### src/rtl/link_tx_framer.sv
// Half-duplex transmit framer for one OSERDES lane: preamble, SOF, data, checksum, EOF,
// then a fixed line-release gap so the far end can drive.
module link_tx_framer #(
  parameter int          PREAMBLE_LEN = 4,
  parameter int          GAP_LEN      = 8,
  parameter logic [7:0]  SOF_BYTE     = 8'hD5,
  parameter logic [7:0]  EOF_BYTE     = 8'h5D,
  parameter logic [7:0]  FILL_BYTE    = 8'h3C
) (
  input  logic        clk160,
  input  logic        rst,
  input  logic        enable,
  input  logic [31:0] s_tdata,
  input  logic        s_tvalid,
  input  logic        s_tlast,
  output logic        s_tready,
  output logic [7:0]  tx_tdata,
  output logic        tx_tvalid,
  output logic        busy,
  output logic [15:0] frames_sent,
  output logic [15:0] fill_count
);

  typedef enum logic [2:0] {IDLE, PRE, SOF, DATA, FILL, CHK, EOF, GAP} state_t;

  localparam logic [7:0] PRE_INIT = 8'(PREAMBLE_LEN - 1);
  localparam logic [7:0] GAP_INIT = 8'(GAP_LEN - 1);

  state_t      state_q, state_d;
  logic [7:0]  cnt_q, cnt_d;
  logic [1:0]  idx_q, idx_d;
  logic [31:0] word_q, word_d;
  logic        last_q, last_d;
  logic [7:0]  chk_q, chk_d;
  logic [7:0]  tx_data_q, tx_data_d;
  logic        tx_valid_q, tx_valid_d;
  logic [15:0] frames_q, frames_d;
  logic [15:0] fills_q, fills_d;
  logic        fetch;
  logic [7:0]  cur_byte;

  assign cur_byte = word_q[{idx_q, 3'b000} +: 8];

  always_comb begin
    state_d = state_q;
    cnt_d   = cnt_q;
    idx_d   = idx_q;
    word_d  = word_q;
    last_d  = last_q;
    chk_d   = chk_q;
    fetch   = 1'b0;
    case (state_q)
      IDLE: if (enable && s_tvalid) begin
        state_d = PRE;
        cnt_d   = PRE_INIT;
      end
      PRE: if (cnt_q == 8'd0) state_d = SOF;
           else cnt_d = cnt_q - 8'd1;
      SOF: begin
        chk_d = 8'd0;
        fetch = 1'b1;
      end
      DATA: begin
        chk_d = chk_q + cur_byte;
        if (idx_q != 2'd0) idx_d = idx_q - 2'd1;
        else if (last_q)   state_d = CHK;
        else               fetch = 1'b1;
      end
      FILL: fetch = 1'b1;
      CHK:  state_d = EOF;
      EOF: begin
        state_d = GAP;
        cnt_d   = GAP_INIT;
      end
      GAP: if (cnt_q != 8'd0) cnt_d = cnt_q - 8'd1;
           else if (enable && s_tvalid) begin
             state_d = PRE;
             cnt_d   = PRE_INIT;
           end else state_d = IDLE;
      default: state_d = IDLE;
    endcase
    // Fetch slot: load the next word, or pad the line while the source underruns.
    if (fetch) begin
      if (s_tvalid) begin
        word_d  = s_tdata;
        last_d  = s_tlast;
        idx_d   = 2'd3;
        state_d = DATA;
      end else begin
        state_d = FILL;
      end
    end
  end

  // Outputs are registered, so they are computed from the state being entered.
  always_comb begin
    tx_data_d  = 8'h00;
    tx_valid_d = 1'b1;
    frames_d   = frames_q;
    fills_d    = fills_q;
    case (state_d)
      PRE:  tx_data_d = 8'h55;
      SOF:  tx_data_d = SOF_BYTE;
      DATA: tx_data_d = word_d[{idx_d, 3'b000} +: 8];
      FILL: begin
        tx_data_d = FILL_BYTE;
        if (fills_q != 16'hFFFF) fills_d = fills_q + 16'd1;
      end
      CHK:  tx_data_d = chk_d;
      EOF: begin
        tx_data_d = EOF_BYTE;
        frames_d  = frames_q + 16'd1;
      end
      default: tx_valid_d = 1'b0;
    endcase
  end

  always_ff @(posedge clk160 or posedge rst) begin
    if (rst) begin
      state_q    <= IDLE;
      cnt_q      <= 8'd0;
      idx_q      <= 2'd0;
      word_q     <= 32'd0;
      last_q     <= 1'b0;
      chk_q      <= 8'd0;
      tx_data_q  <= 8'd0;
      tx_valid_q <= 1'b0;
      frames_q   <= 16'd0;
      fills_q    <= 16'd0;
    end else begin
      state_q    <= state_d;
      cnt_q      <= cnt_d;
      idx_q      <= idx_d;
      word_q     <= word_d;
      last_q     <= last_d;
      chk_q      <= chk_d;
      tx_data_q  <= tx_data_d;
      tx_valid_q <= tx_valid_d;
      frames_q   <= frames_d;
      fills_q    <= fills_d;
    end
  end

  assign s_tready    = fetch;
  assign busy        = (state_q != IDLE);
  assign tx_tdata    = tx_data_q;
  assign tx_tvalid   = tx_valid_q;
  assign frames_sent = frames_q;
  assign fill_count  = fills_q;

endmodule

### config.mk
export PLATFORM = asap7
export DESIGN_NAME = link_tx_framer
export DESIGN_NICKNAME = d
export VERILOG_FILES = /design/src/rtl/link_tx_framer.sv
export SDC_FILE = /design/constraint.sdc
export NUM_CORES = 1
export LEC_CHECK = 0
export ABC_CLOCK_PERIOD_IN_PS = 460
export BUFFER_PORTS_ARGS = -buffer_cell BUFx2_ASAP7_75t_R
export CORE_ASPECT_RATIO = 0.75
export CORE_MARGIN = 1.5
export CORE_UTILIZATION = 40
export CORNER = BC
export CTS_CLUSTER_SIZE = 14
export DETAILED_ROUTE_END_ITERATION = 16
export PLACE_DENSITY = 0.62
export SLEW_MARGIN = 20
export SYNTH_ARGS = -nofsm -noshare
export SYNTH_HDL_FRONTEND = slang
export SYNTH_SLANG_ARGS = --single-unit
### constraint.sdc
# times in ps, capacitances in fF
create_clock -name clk160 -period 460 [get_ports clk160]
set_input_delay 46 -clock clk160 [delete_from_list [all_inputs] [get_ports clk160]]
set_output_delay 46 -clock clk160 [all_outputs]
set_load 2 [all_outputs]
==> results of run 1 <==
## worst max-delay path by stage
stage	cells past startpoint	slack [ps]	to
2_1_floorplan	8	178	frames_sent[15]
3_3_place_gp	9	109	tx_tdata[7]
3_5_place_dp	9	100	tx_tdata[7]
4_1_cts	9	95	tx_tdata[7]
5_1_grt	9	76	tx_tdata[7]
6_report	9	89	tx_tdata[7]
## cells in the mapped netlist
master       instances
NAND2x1             37
NOR2x1              30
AND5x1               1
OR2x2               13
XNOR2x1              2
AO211x2              7
AO221x1              5
INVx1               89
BUFx4f               2
NAND3x1              7
BUFx2               16
NOR3x1               1
OR4x1                7
AOI221x1             1
TIEHIx1              1
OR5x1                5
OA22x2               2
AO32x1               5
AND3x1              13
AO21x1              61
BUFx3                4
OAI21x1             14
OA21x2              22
AOI22x1              1
MAJx2                3
AOI21x1              6
AND4x1              10
AO22x1               7
AO31x2               1
OR3x1               23
AO21x2               1
INVx2                1
XOR2x2               3
OA211x2             25
AND2x2              38
XNOR2x2             28
AOI211x1             3
DFFASRHQNx1         95
## repair_timing
item	CTS	global route
endpoints found under the hold margin	0	10
hold buffers	0	1
setup endpoints to repair	0	0
## sequential cells by signal (all words and copies together) (netlist names)
signal and cells:
frames_sent 16, tx_tvalid 1, fill_count 16, state_q 3, last_q 1, idx_q 2
word_q 32, chk_q 8, cnt_q 8, tx_tdata 8
## report_power, final
part           leakage [nW]  switching (mW)  internal [mW]
Sequential             10.5               0          0.201
Combinational          45.3          0.0167        0.00778
Clock                  1.40           0.120         0.0726
## per-stage QoR
step | hold slack [ps] | setup WS, ps | area [um^2]
floorplan | 38.1 | 178 | 87.0
global placement | 39.3 | 109 | 94.1
detailed placement | 40.4 | 99.9 | 94.1
CTS | 2.86 | 95.0 | 96.2
global route | 0.786 | 75.9 | 97.0
finish | 4.52 | 88.8 | 97.0
## per-layer routing
metal | vias up | GRT usage | part of all wire
M7 | - | 0 | 0
M6 | 0 | 0 | 0
M5 | 0 | 0.0172 | 0.029
M4 | 61 | 0.0280 | 0.090
M3 | 375 | 0.133 | 0.46
M2 | 3301 | 0.178 | 0.42
M1 | 2229 | - | -
## placed cells by master (no fill, tap or decap), types with 10 or more instances in the layout
master,n
AND2x2,38
AND3x1,13
AND4x1,10
AO21x1,61
BUFx2,80
DFFASRHQNx1,95
INVx1,88
NAND2x1,37
NOR2x1,30
OA211x2,25
OA21x2,22
OAI21x1,14
OR2x2,13
OR3x1,23
TIEHIx1,95
XNOR2x2,28
## cell type report
| class | count | area, um^2 | share of cell area |
|---|---|---|---|
| Tie cell | 95 | 4.16 | 0.0429 |
| Clock buffer | 10 | 1.15 | 0.0119 |
| Tap cell | 90 | 2.62 | 0.0271 |
| Timing Repair Buffer | 87 | 6.91 | 0.0713 |
| Clock inverter | 6 | 1.04 | 0.0107 |
| Multi-Input combinational cell | 382 | 41.1 | 0.424 |
| Sequential cell | 95 | 36.0 | 0.371 |
| Inverter | 90 | 3.97 | 0.0409 |
## logic make-up after synthesis
group | share of synthesized area
buffers and inverters | 0.0688
AO/OA/AOI/OAI | 0.220
flip-flops | 0.435
other | 0.000528
AND/OR/NAND/NOR | 0.207
adder cells (fa/ha/maj) | 0.00475
XOR/XNOR | 0.0642
==> flow_summary.ini, run 1 <==
[floorplan]
fp.dieH_um = 15.5
io_pins = 80
die_area_um2 = 303
die_w_um = 19.6
coreArea_um2 = 201
start_util = 0.411
rows = 45

[routing]
drc = 0
wl_m4_um = 163
drt_first_iter_violations = 192
dr.pass1.iters = 4
vias_per_cell = 6.98
m2_length_um = 763
ant_nets = 0
wl_per_cell_um = 2.12
via_count = 5966
dr_wl_m3_um = 829
finalWirelength_mm = 1.81

[final_layout]
num-fill-cells = 1068
fin_cells = 855
area_growth_pct = 17.0
fin_nets = 797
finish.utilization = 0.481
drive_gt1_frac = 0.324
antenna_cells = 0

[critical_path]
max_stage_delay_ps = 68
cp.arrival_ps = 418
endpoint_kind = flop
crit_buf_inv = 2
worst-path-max-fanout = 37
reg2reg_slack_ps = 89
r2r_cells = 9
crit_path_start = state_q[1]
path_cells = INVx1 > OA211x2 > OA21x2 > BUFx3 > AND2x2 > AO21x1 > OA211x2 > OA21x2 > OR4x1
slowest_stage = DFFASRHQNx1
r2r-start = state_q[1]
setup.worst_path.start_class = flop
r2r_end = tx_tdata[7]
crit_required_ps = 507
critPathKind = flop to flop
cp_top_family = compound AO/OA/AOI/OAI gates

[placed_design]
place_hpwl_mm = 1.36
gp_congestion = 0.570
portBuffers = 79
dp.cells = 836

[global_route]
grt_pass1_wl_mm = 2.86
grt_pass1_vias = 5353
overflow = 0
grt_use_total = 0.0726
grt_start_max_net_pins = 71

[timing]
finalSetupViolCount = 0
maxSlewViolCount = 0
hold_viol = 0
fin_crit_ps = 371
tns_ps = 0
rsz0062_at_grt = no
finalCritPeriodShare = 0.807
max-slew-margin-rel = 0.628
fmax_mhz = 2690
worst_slew_pin_slew_ps = 119
fin_skew_ps = 4.11

[synth]
synth_top_area_cell = DFFASRHQNx1
synth_warnings = 1
synth.distinct_cells = 38
synth-seq-cells = 95
yosysSeqAreaShare = 0.435
netlist_top_cells_area = DFFASRHQNx1, AO21x1, XNOR2x2, INVx1, AND2x2
syn_inst = 590
syn_area_um2 = 82.9
syn_avg_cell_area_um2 = 0.140
synth_top_area_share = 0.435

[hold_path]
hp-class = input pin to flop
min_path_cells = 2
hold_start = s_tdata[12]
hold-path-endpoint = word_q[12]

[clocking]
clock_latency_ps = 51
cts.sinks = 95
post-cts-setup-buffers = 0
ctsResizeCount = 0
path_clk_slew_ps = 24
cts_made_buffers = 9
tritoncts = built
clockRootBuffer = BUFx4
ctsHtreeMaxLevel = 3
cts_buffer_depth = 2

[run_status]
outcome = completed

[power]
p_leak_nw = 57.2
total_power_mw = 0.418
power.density_mw_per_mm2 = 4310
peakVddDrop_mv = 1.66

[run]
drv_cap = 0
(Power assumes the default switching activity.)
==> run 2, diff against run 1 <==
--- a/config.mk
+++ b/config.mk
@@ -5,7 +5,8 @@
 export SDC_FILE = /design/constraint.sdc
 export NUM_CORES = 1
 export LEC_CHECK = 0
-export ABC_CLOCK_PERIOD_IN_PS = 460
+export ABC_AREA = 1
+export ABC_CLOCK_PERIOD_IN_PS = 375
 export BUFFER_PORTS_ARGS = -buffer_cell BUFx2_ASAP7_75t_R
 export CORE_ASPECT_RATIO = 0.75
 export CORE_MARGIN = 1.5
==> constraint.sdc (replaced) <==
# times in ps, capacitances in fF
create_clock -name clk160 -period 375 [get_ports clk160]
set_input_delay 37.5 -clock clk160 [delete_from_list [all_inputs] [get_ports clk160]]
set_output_delay 37.5 -clock clk160 [all_outputs]
set_load 2 [all_outputs]
==> flow_summary.ini, run 2 <==
[clocking]
clock_latency_ps = 53
cts_made_buffers = 9
path_clk_slew_ps = 25
ctsHtreeMaxLevel = 3
cts.sinks = 95
tritoncts = built
clockRootBuffer = BUFx4
cts_buffer_depth = 2

[synth]
syn_area_um2 = 95.1
synth_comb_area_leader = simple AND/OR/NAND/NOR gates
synth_top_area_share = 0.379
yosysSeqAreaShare = 0.379
ys.flop_type = DFFASRHQNx1
synth_warnings = 1
syn_avg_cell_area_um2 = 0.127
syn_inst = 748
synth_compound_gate_area_share = 0.212
synth.distinct_cells = 32
synth-seq-cells = 95
synthXorXnorAreaFrac = 0.0489
synthSimpleGateAreaFrac = 0.275
yosysMostFrequentCell = INVx1
synth-adder-area-share = 0
netlist_top_cells_area = DFFASRHQNx1, NOR2x1, NAND2x1, OAI21x1, AOI21x1
synth_top_area_cell = DFFASRHQNx1
synth_common_cells = INVx1, NOR2x1, DFFASRHQNx1, NAND2x1, AO21x1
async_reset_ff_frac = 1.00

[floorplan]
coreArea_um2 = 235
die_w_um = 20.8
io_pins = 80
die_area_um2 = 340
rows = 49
fp.dieH_um = 16.4
start_util = 0.405

[critical_path]
path_cells = NOR2x2 > NAND2x2 > NOR2x2 > INVx2 > AOI21x1 > BUFx6f > NAND2x1 > NAND2x1 > AOI21x1 > OAI21x1 > NOR2x1 > NOR2x1 > OAI21x1
worst-path-max-fanout = 59
endpoint_kind = flop
crit_required_ps = 413
slowest_stage = DFFASRHQNx1
critPathKind = flop to flop
max_stage_delay_ps = 75
setup.worst_path.start_class = flop
cp_top_family = simple AND/OR/NAND/NOR gates
crit_buf_inv = 2
cp.arrival_ps = 380
reg2reg_slack_ps = 33

[timing]
rsz0062_at_grt = no
max-slew-margin-rel = 0.402
fin_skew_ps = 5.89
finalWorstSetupSlack_ps = 33.3
finalSetupViolCount = 0
finalCritPeriodShare = 0.911
fmax_mhz = 2930
hold_viol = 0
worst_slew_pin_slew_ps = 191
fin_crit_ps = 342
tns_ps = 0
maxSlewViolCount = 0

[routing]
vias_per_cell = 6.34
drc = 0
dr.pass1.iters = 4
drt_first_iter_violations = 142
finalWirelength_mm = 2.01
ant_nets = 0
via_count = 6660
wl_per_cell_um = 1.91

[global_route]
grt_pass1_wl_mm = 3.15
grt_use_total = 0.0726
grt_start_max_net_pins = 60
grt_pass1_vias = 6019
overflow = 0

[final_layout]
mostFrequentLayoutCells = NOR2x1, INVx1, BUFx2, DFFASRHQNx1, TIEHIx1
finish.utilization = 0.474
num-fill-cells = 1330
fin_nets = 984
drive_gt1_frac = 0.223
area_growth_pct = 17.2
fin_cells = 1050
largest_reg_flops = 32
top_register = word_q
antenna_cells = 0

[power]
p_leak_nw = 54.8
peakVddDrop_mv = 6.02
power.density_mw_per_mm2 = 24500

[placed_design]
portBuffers = 79
gp_congestion = 0.565
dp_worst_setup_slack_ps = 57.2
place_hpwl_mm = 1.57
dp.cells = 1006

[run]
drv_cap = 0

[hold_path]
hp-class = input pin to flop

[run_status]
outcome = completed
run 2: changes by cell type after synthesis, sizes merged, moves of 8 or more:
| cell | change |
|---|---|
| AOI21 | +46 |
| OAI21 | +40 |
| XOR2 | +25 |
| OR3 | -20 |
| OA211 | -24 |
| NAND2 | +42 |
| AND2 | -16 |
| OR2 | -11 |
| NOR2 | +103 |
| OA21 | -12 |
| INV | +47 |
| NAND3 | +8 |
| XNOR2 | -29 |
run 2: power by group:
part	internal, mW	leakage (nW)	switching [mW]
Sequential	0.550	10.7	0.167
Clock	0.0776	1.38	0.161
Combinational	0.688	42.8	1.08
run 2: cell type report:
type | count | area, um^2 | share of cell area
repair buffers | 116 | 8.76 | 0.0786
flip-flops and latches | 95 | 36.0 | 0.323
well taps | 98 | 2.86 | 0.0256
clock buffers | 9 | 0.919 | 0.00824
multi-input cells | 493 | 51.0 | 0.457
inverters | 137 | 6.18 | 0.0555
tie cells | 95 | 4.16 | 0.0373
clock inverters | 7 | 1.59 | 0.0143
run 2: kinds of logic after synthesis:
logic type             Yosys count
buffers and inverters          159
AND/OR/NAND/NOR                277
AO/OA/AOI/OAI                  187
flip-flops                      95
XOR/XNOR                        29
other                            1
run 2: stage by stage:
stage          hold WS [ps]  cell area [um^2]  total power [mW]
2_1_floorplan          36.1              99.2              2.28
3_3_place_gp           37.8               107              2.48
3_5_place_dp           38.0               107              2.49
4_1_cts               0.790               111              2.73
5_1_grt               0.164               111              2.84
6_report               2.46               111              2.73
run 2: worst paths after layout:
check,startpoint,to,cells past startpoint
worst min register to register,cnt_q[7],cnt_q[7],1
worst max-delay path,state_q[1],tx_tdata[4],13
worst max register to register,state_q[1],tx_tdata[4],13
min in group asynchronous,rst,frames_sent[2],2
worst min-delay path,s_tdata[13],word_q[13],3
max in group asynchronous,rst,word_q[21],3
run 2: per-layer routing:
layer | routed length [um] | part of all wire | global-route usage | vias to the layer above
M1 | - | - | - | 2634
M2 | 947 | 0.47 | 0.196 | 3667
M3 | 842 | 0.42 | 0.123 | 310
M4 | 161 | 0.080 | 0.0203 | 49
M5 | 58 | 0.029 | 0.0171 | 0
M6 | 0 | 0 | 0 | 0
M7 | 0 | 0 | 0 | -
run 2: timing repair:
action,in CTS,in global routing
setup buffers,0,0
gates resized for setup,0,0
hold buffers,28,0
endpoints found under the hold margin,28,0
run 2: tightest hold or removal path, stage by stage:
cell and delay [ps]:
BUFx2 11, NOR2x1 7, NOR2x1 11
==> run 3, diff against run 2 <==
--- a/config.mk
+++ b/config.mk
@@ -8,13 +8,15 @@
 export ABC_AREA = 1
 export ABC_CLOCK_PERIOD_IN_PS = 375
 export BUFFER_PORTS_ARGS = -buffer_cell BUFx2_ASAP7_75t_R
+export CELL_PAD_IN_SITES_DETAIL_PLACEMENT = 0
+export CELL_PAD_IN_SITES_GLOBAL_PLACEMENT = 1
 export CORE_ASPECT_RATIO = 0.75
 export CORE_MARGIN = 1.5
 export CORE_UTILIZATION = 40
 export CORNER = BC
 export CTS_CLUSTER_SIZE = 14
 export DETAILED_ROUTE_END_ITERATION = 16
-export PLACE_DENSITY = 0.62
+export PLACE_DENSITY = 0.74
 export SLEW_MARGIN = 20
 export SYNTH_ARGS = -nofsm -noshare
 export SYNTH_HDL_FRONTEND = slang
==> flow_summary.ini, run 3 (synthesis results as in run 2) <==
[run_status]
outcome = completed

[routing]
wl_m4_um = 152
dr.pass1.iters = 3
wl_per_cell_um = 1.89
drc = 0
m2_length_um = 978
ant_nets = 0
drt_first_iter_violations = 121
via_count = 6663
finalWirelength_mm = 1.99
vias_per_cell = 6.35
dr_wl_m3_um = 802

[final_layout]
antenna_cells = 0
mostFrequentLayoutCells = NOR2x1, INVx1, BUFx2, DFFASRHQNx1, TIEHIx1
stdcell_area_um2 = 111
area_growth_pct = 16.9
finish.utilization = 0.473
drive_gt1_frac = 0.222
num-fill-cells = 1296
fin_nets = 984
top_register = word_q
largest_reg_flops = 32
fin_cells = 1049

[clocking]
cts.sinks = 95
clockRootBuffer = BUFx4
cts_made_buffers = 9
clock_latency_ps = 52
tritoncts = built
ctsHtreeMaxLevel = 3
post-cts-setup-buffers = 0
path_clk_slew_ps = 24
cts_buffer_depth = 2

[power]
p_leak_nw = 54.7
power.density_mw_per_mm2 = 24400
total_power_mw = 2.72
peakVddDrop_mv = 5.24

[run]
drv_cap = 0

[timing]
rsz0062_at_grt = no
finalWorstSetupSlack_ps = 17.9
finalCritPeriodShare = 0.952
fin_crit_ps = 357
maxSlewViolCount = 0
fmax_mhz = 2800
finalSetupViolCount = 0
worst_slew_pin_slew_ps = 170
tns_ps = 0
max-slew-margin-rel = 0.469
fin_skew_ps = 5.12
hold_viol = 0
fin_hold_ws_ps = 2.63

[global_route]
grt_pass1_wl_mm = 3.11
overflow = 0
grt_start_max_net_pins = 60
grt_use_total = 0.0718
grt_pass1_vias = 5844

[critical_path]
crit_required_ps = 412
cp.arrival_ps = 394
r2r_end = tx_tdata[4]
setup.worst_path.start_class = flop
reg2reg_slack_ps = 18
r2r-start = state_q[1]
endpoint_kind = flop
r2r_cells = 13
worst-path-max-fanout = 59
critPathKind = flop to flop

[floorplan]
io_pins = 80
die_w_um = 20.8
start_util = 0.405
die_area_um2 = 340
fp.dieH_um = 16.4
coreArea_um2 = 235
rows = 49

[placed_design]
dp.cells = 1006
place_hpwl_mm = 1.57
postPlaceCellArea_um2 = 107
dp_worst_setup_slack_ps = 63.0
gp_congestion = 0.555
portBuffers = 79

[hold_path]
min_path_cells = 3
hp-class = input pin to flop
hold_start = s_tdata[13]
hold-path-endpoint = word_q[13]
## run 3: what timing repair did
action                                  4_1_cts  5_1_grt
endpoints found under the setup margin        0        0
gates resized for setup                       0        0
endpoints found under the hold margin        27        1
hold buffers                                 27        1
## run 3: how the worst max path moves through the flow
| stage | from | depth (start not counted) | end | slack, ps |
|---|---|---|---|---|
| 2_1_floorplan | state_q[1] | 13 | tx_tdata[3] | 114 |
| 3_3_place_gp | state_q[1] | 13 | tx_tdata[6] | 66 |
| 3_5_place_dp | state_q[1] | 13 | tx_tdata[6] | 63 |
| 4_1_cts | state_q[1] | 6 | s_tready | 57 |
| 5_1_grt | state_q[1] | 13 | tx_tdata[4] | 30 |
| 6_report | state_q[1] | 13 | tx_tdata[4] | 18 |
## run 3: power breakdown
group,leakage (nW),internal (mW),switching (mW)
clock network,1.26,0.0743,0.154
logic,42.8,0.691,1.08
registers,10.7,0.549,0.167
total,54.7,1.31,1.40
## run 3: worst max-delay path: stages, from the launching register on
cell,delay (ps)
DFFASRHQNx1,76
NOR2x2,24
NAND2x2,32
NOR2x2,19
INVx2,8
AOI21x1,13
BUFx6f,23
NAND2x1,30
NAND2x1,14
AOI21x1,12
OAI21x1,10
NOR2x1,9
NOR2x1,11
OAI21x1,6
## run 3: final cells by class
class	count	area, um^2	share of cell area
flip-flops and latches	95	36.0	0.324
tie cells	95	4.16	0.0374
well taps	98	2.86	0.0257
clock buffers	9	0.919	0.00826
multi-input cells	493	51.0	0.458
inverters	137	6.18	0.0556
repair buffers	116	8.76	0.0788
clock inverters	6	1.34	0.0121
## run 3: metal layers
metal,track usage,part of all wire
M2,0.201,0.49
M3,0.116,0.40
M4,0.0222,0.077
M5,0.0158,0.027
M6,0,0
M7,0,0
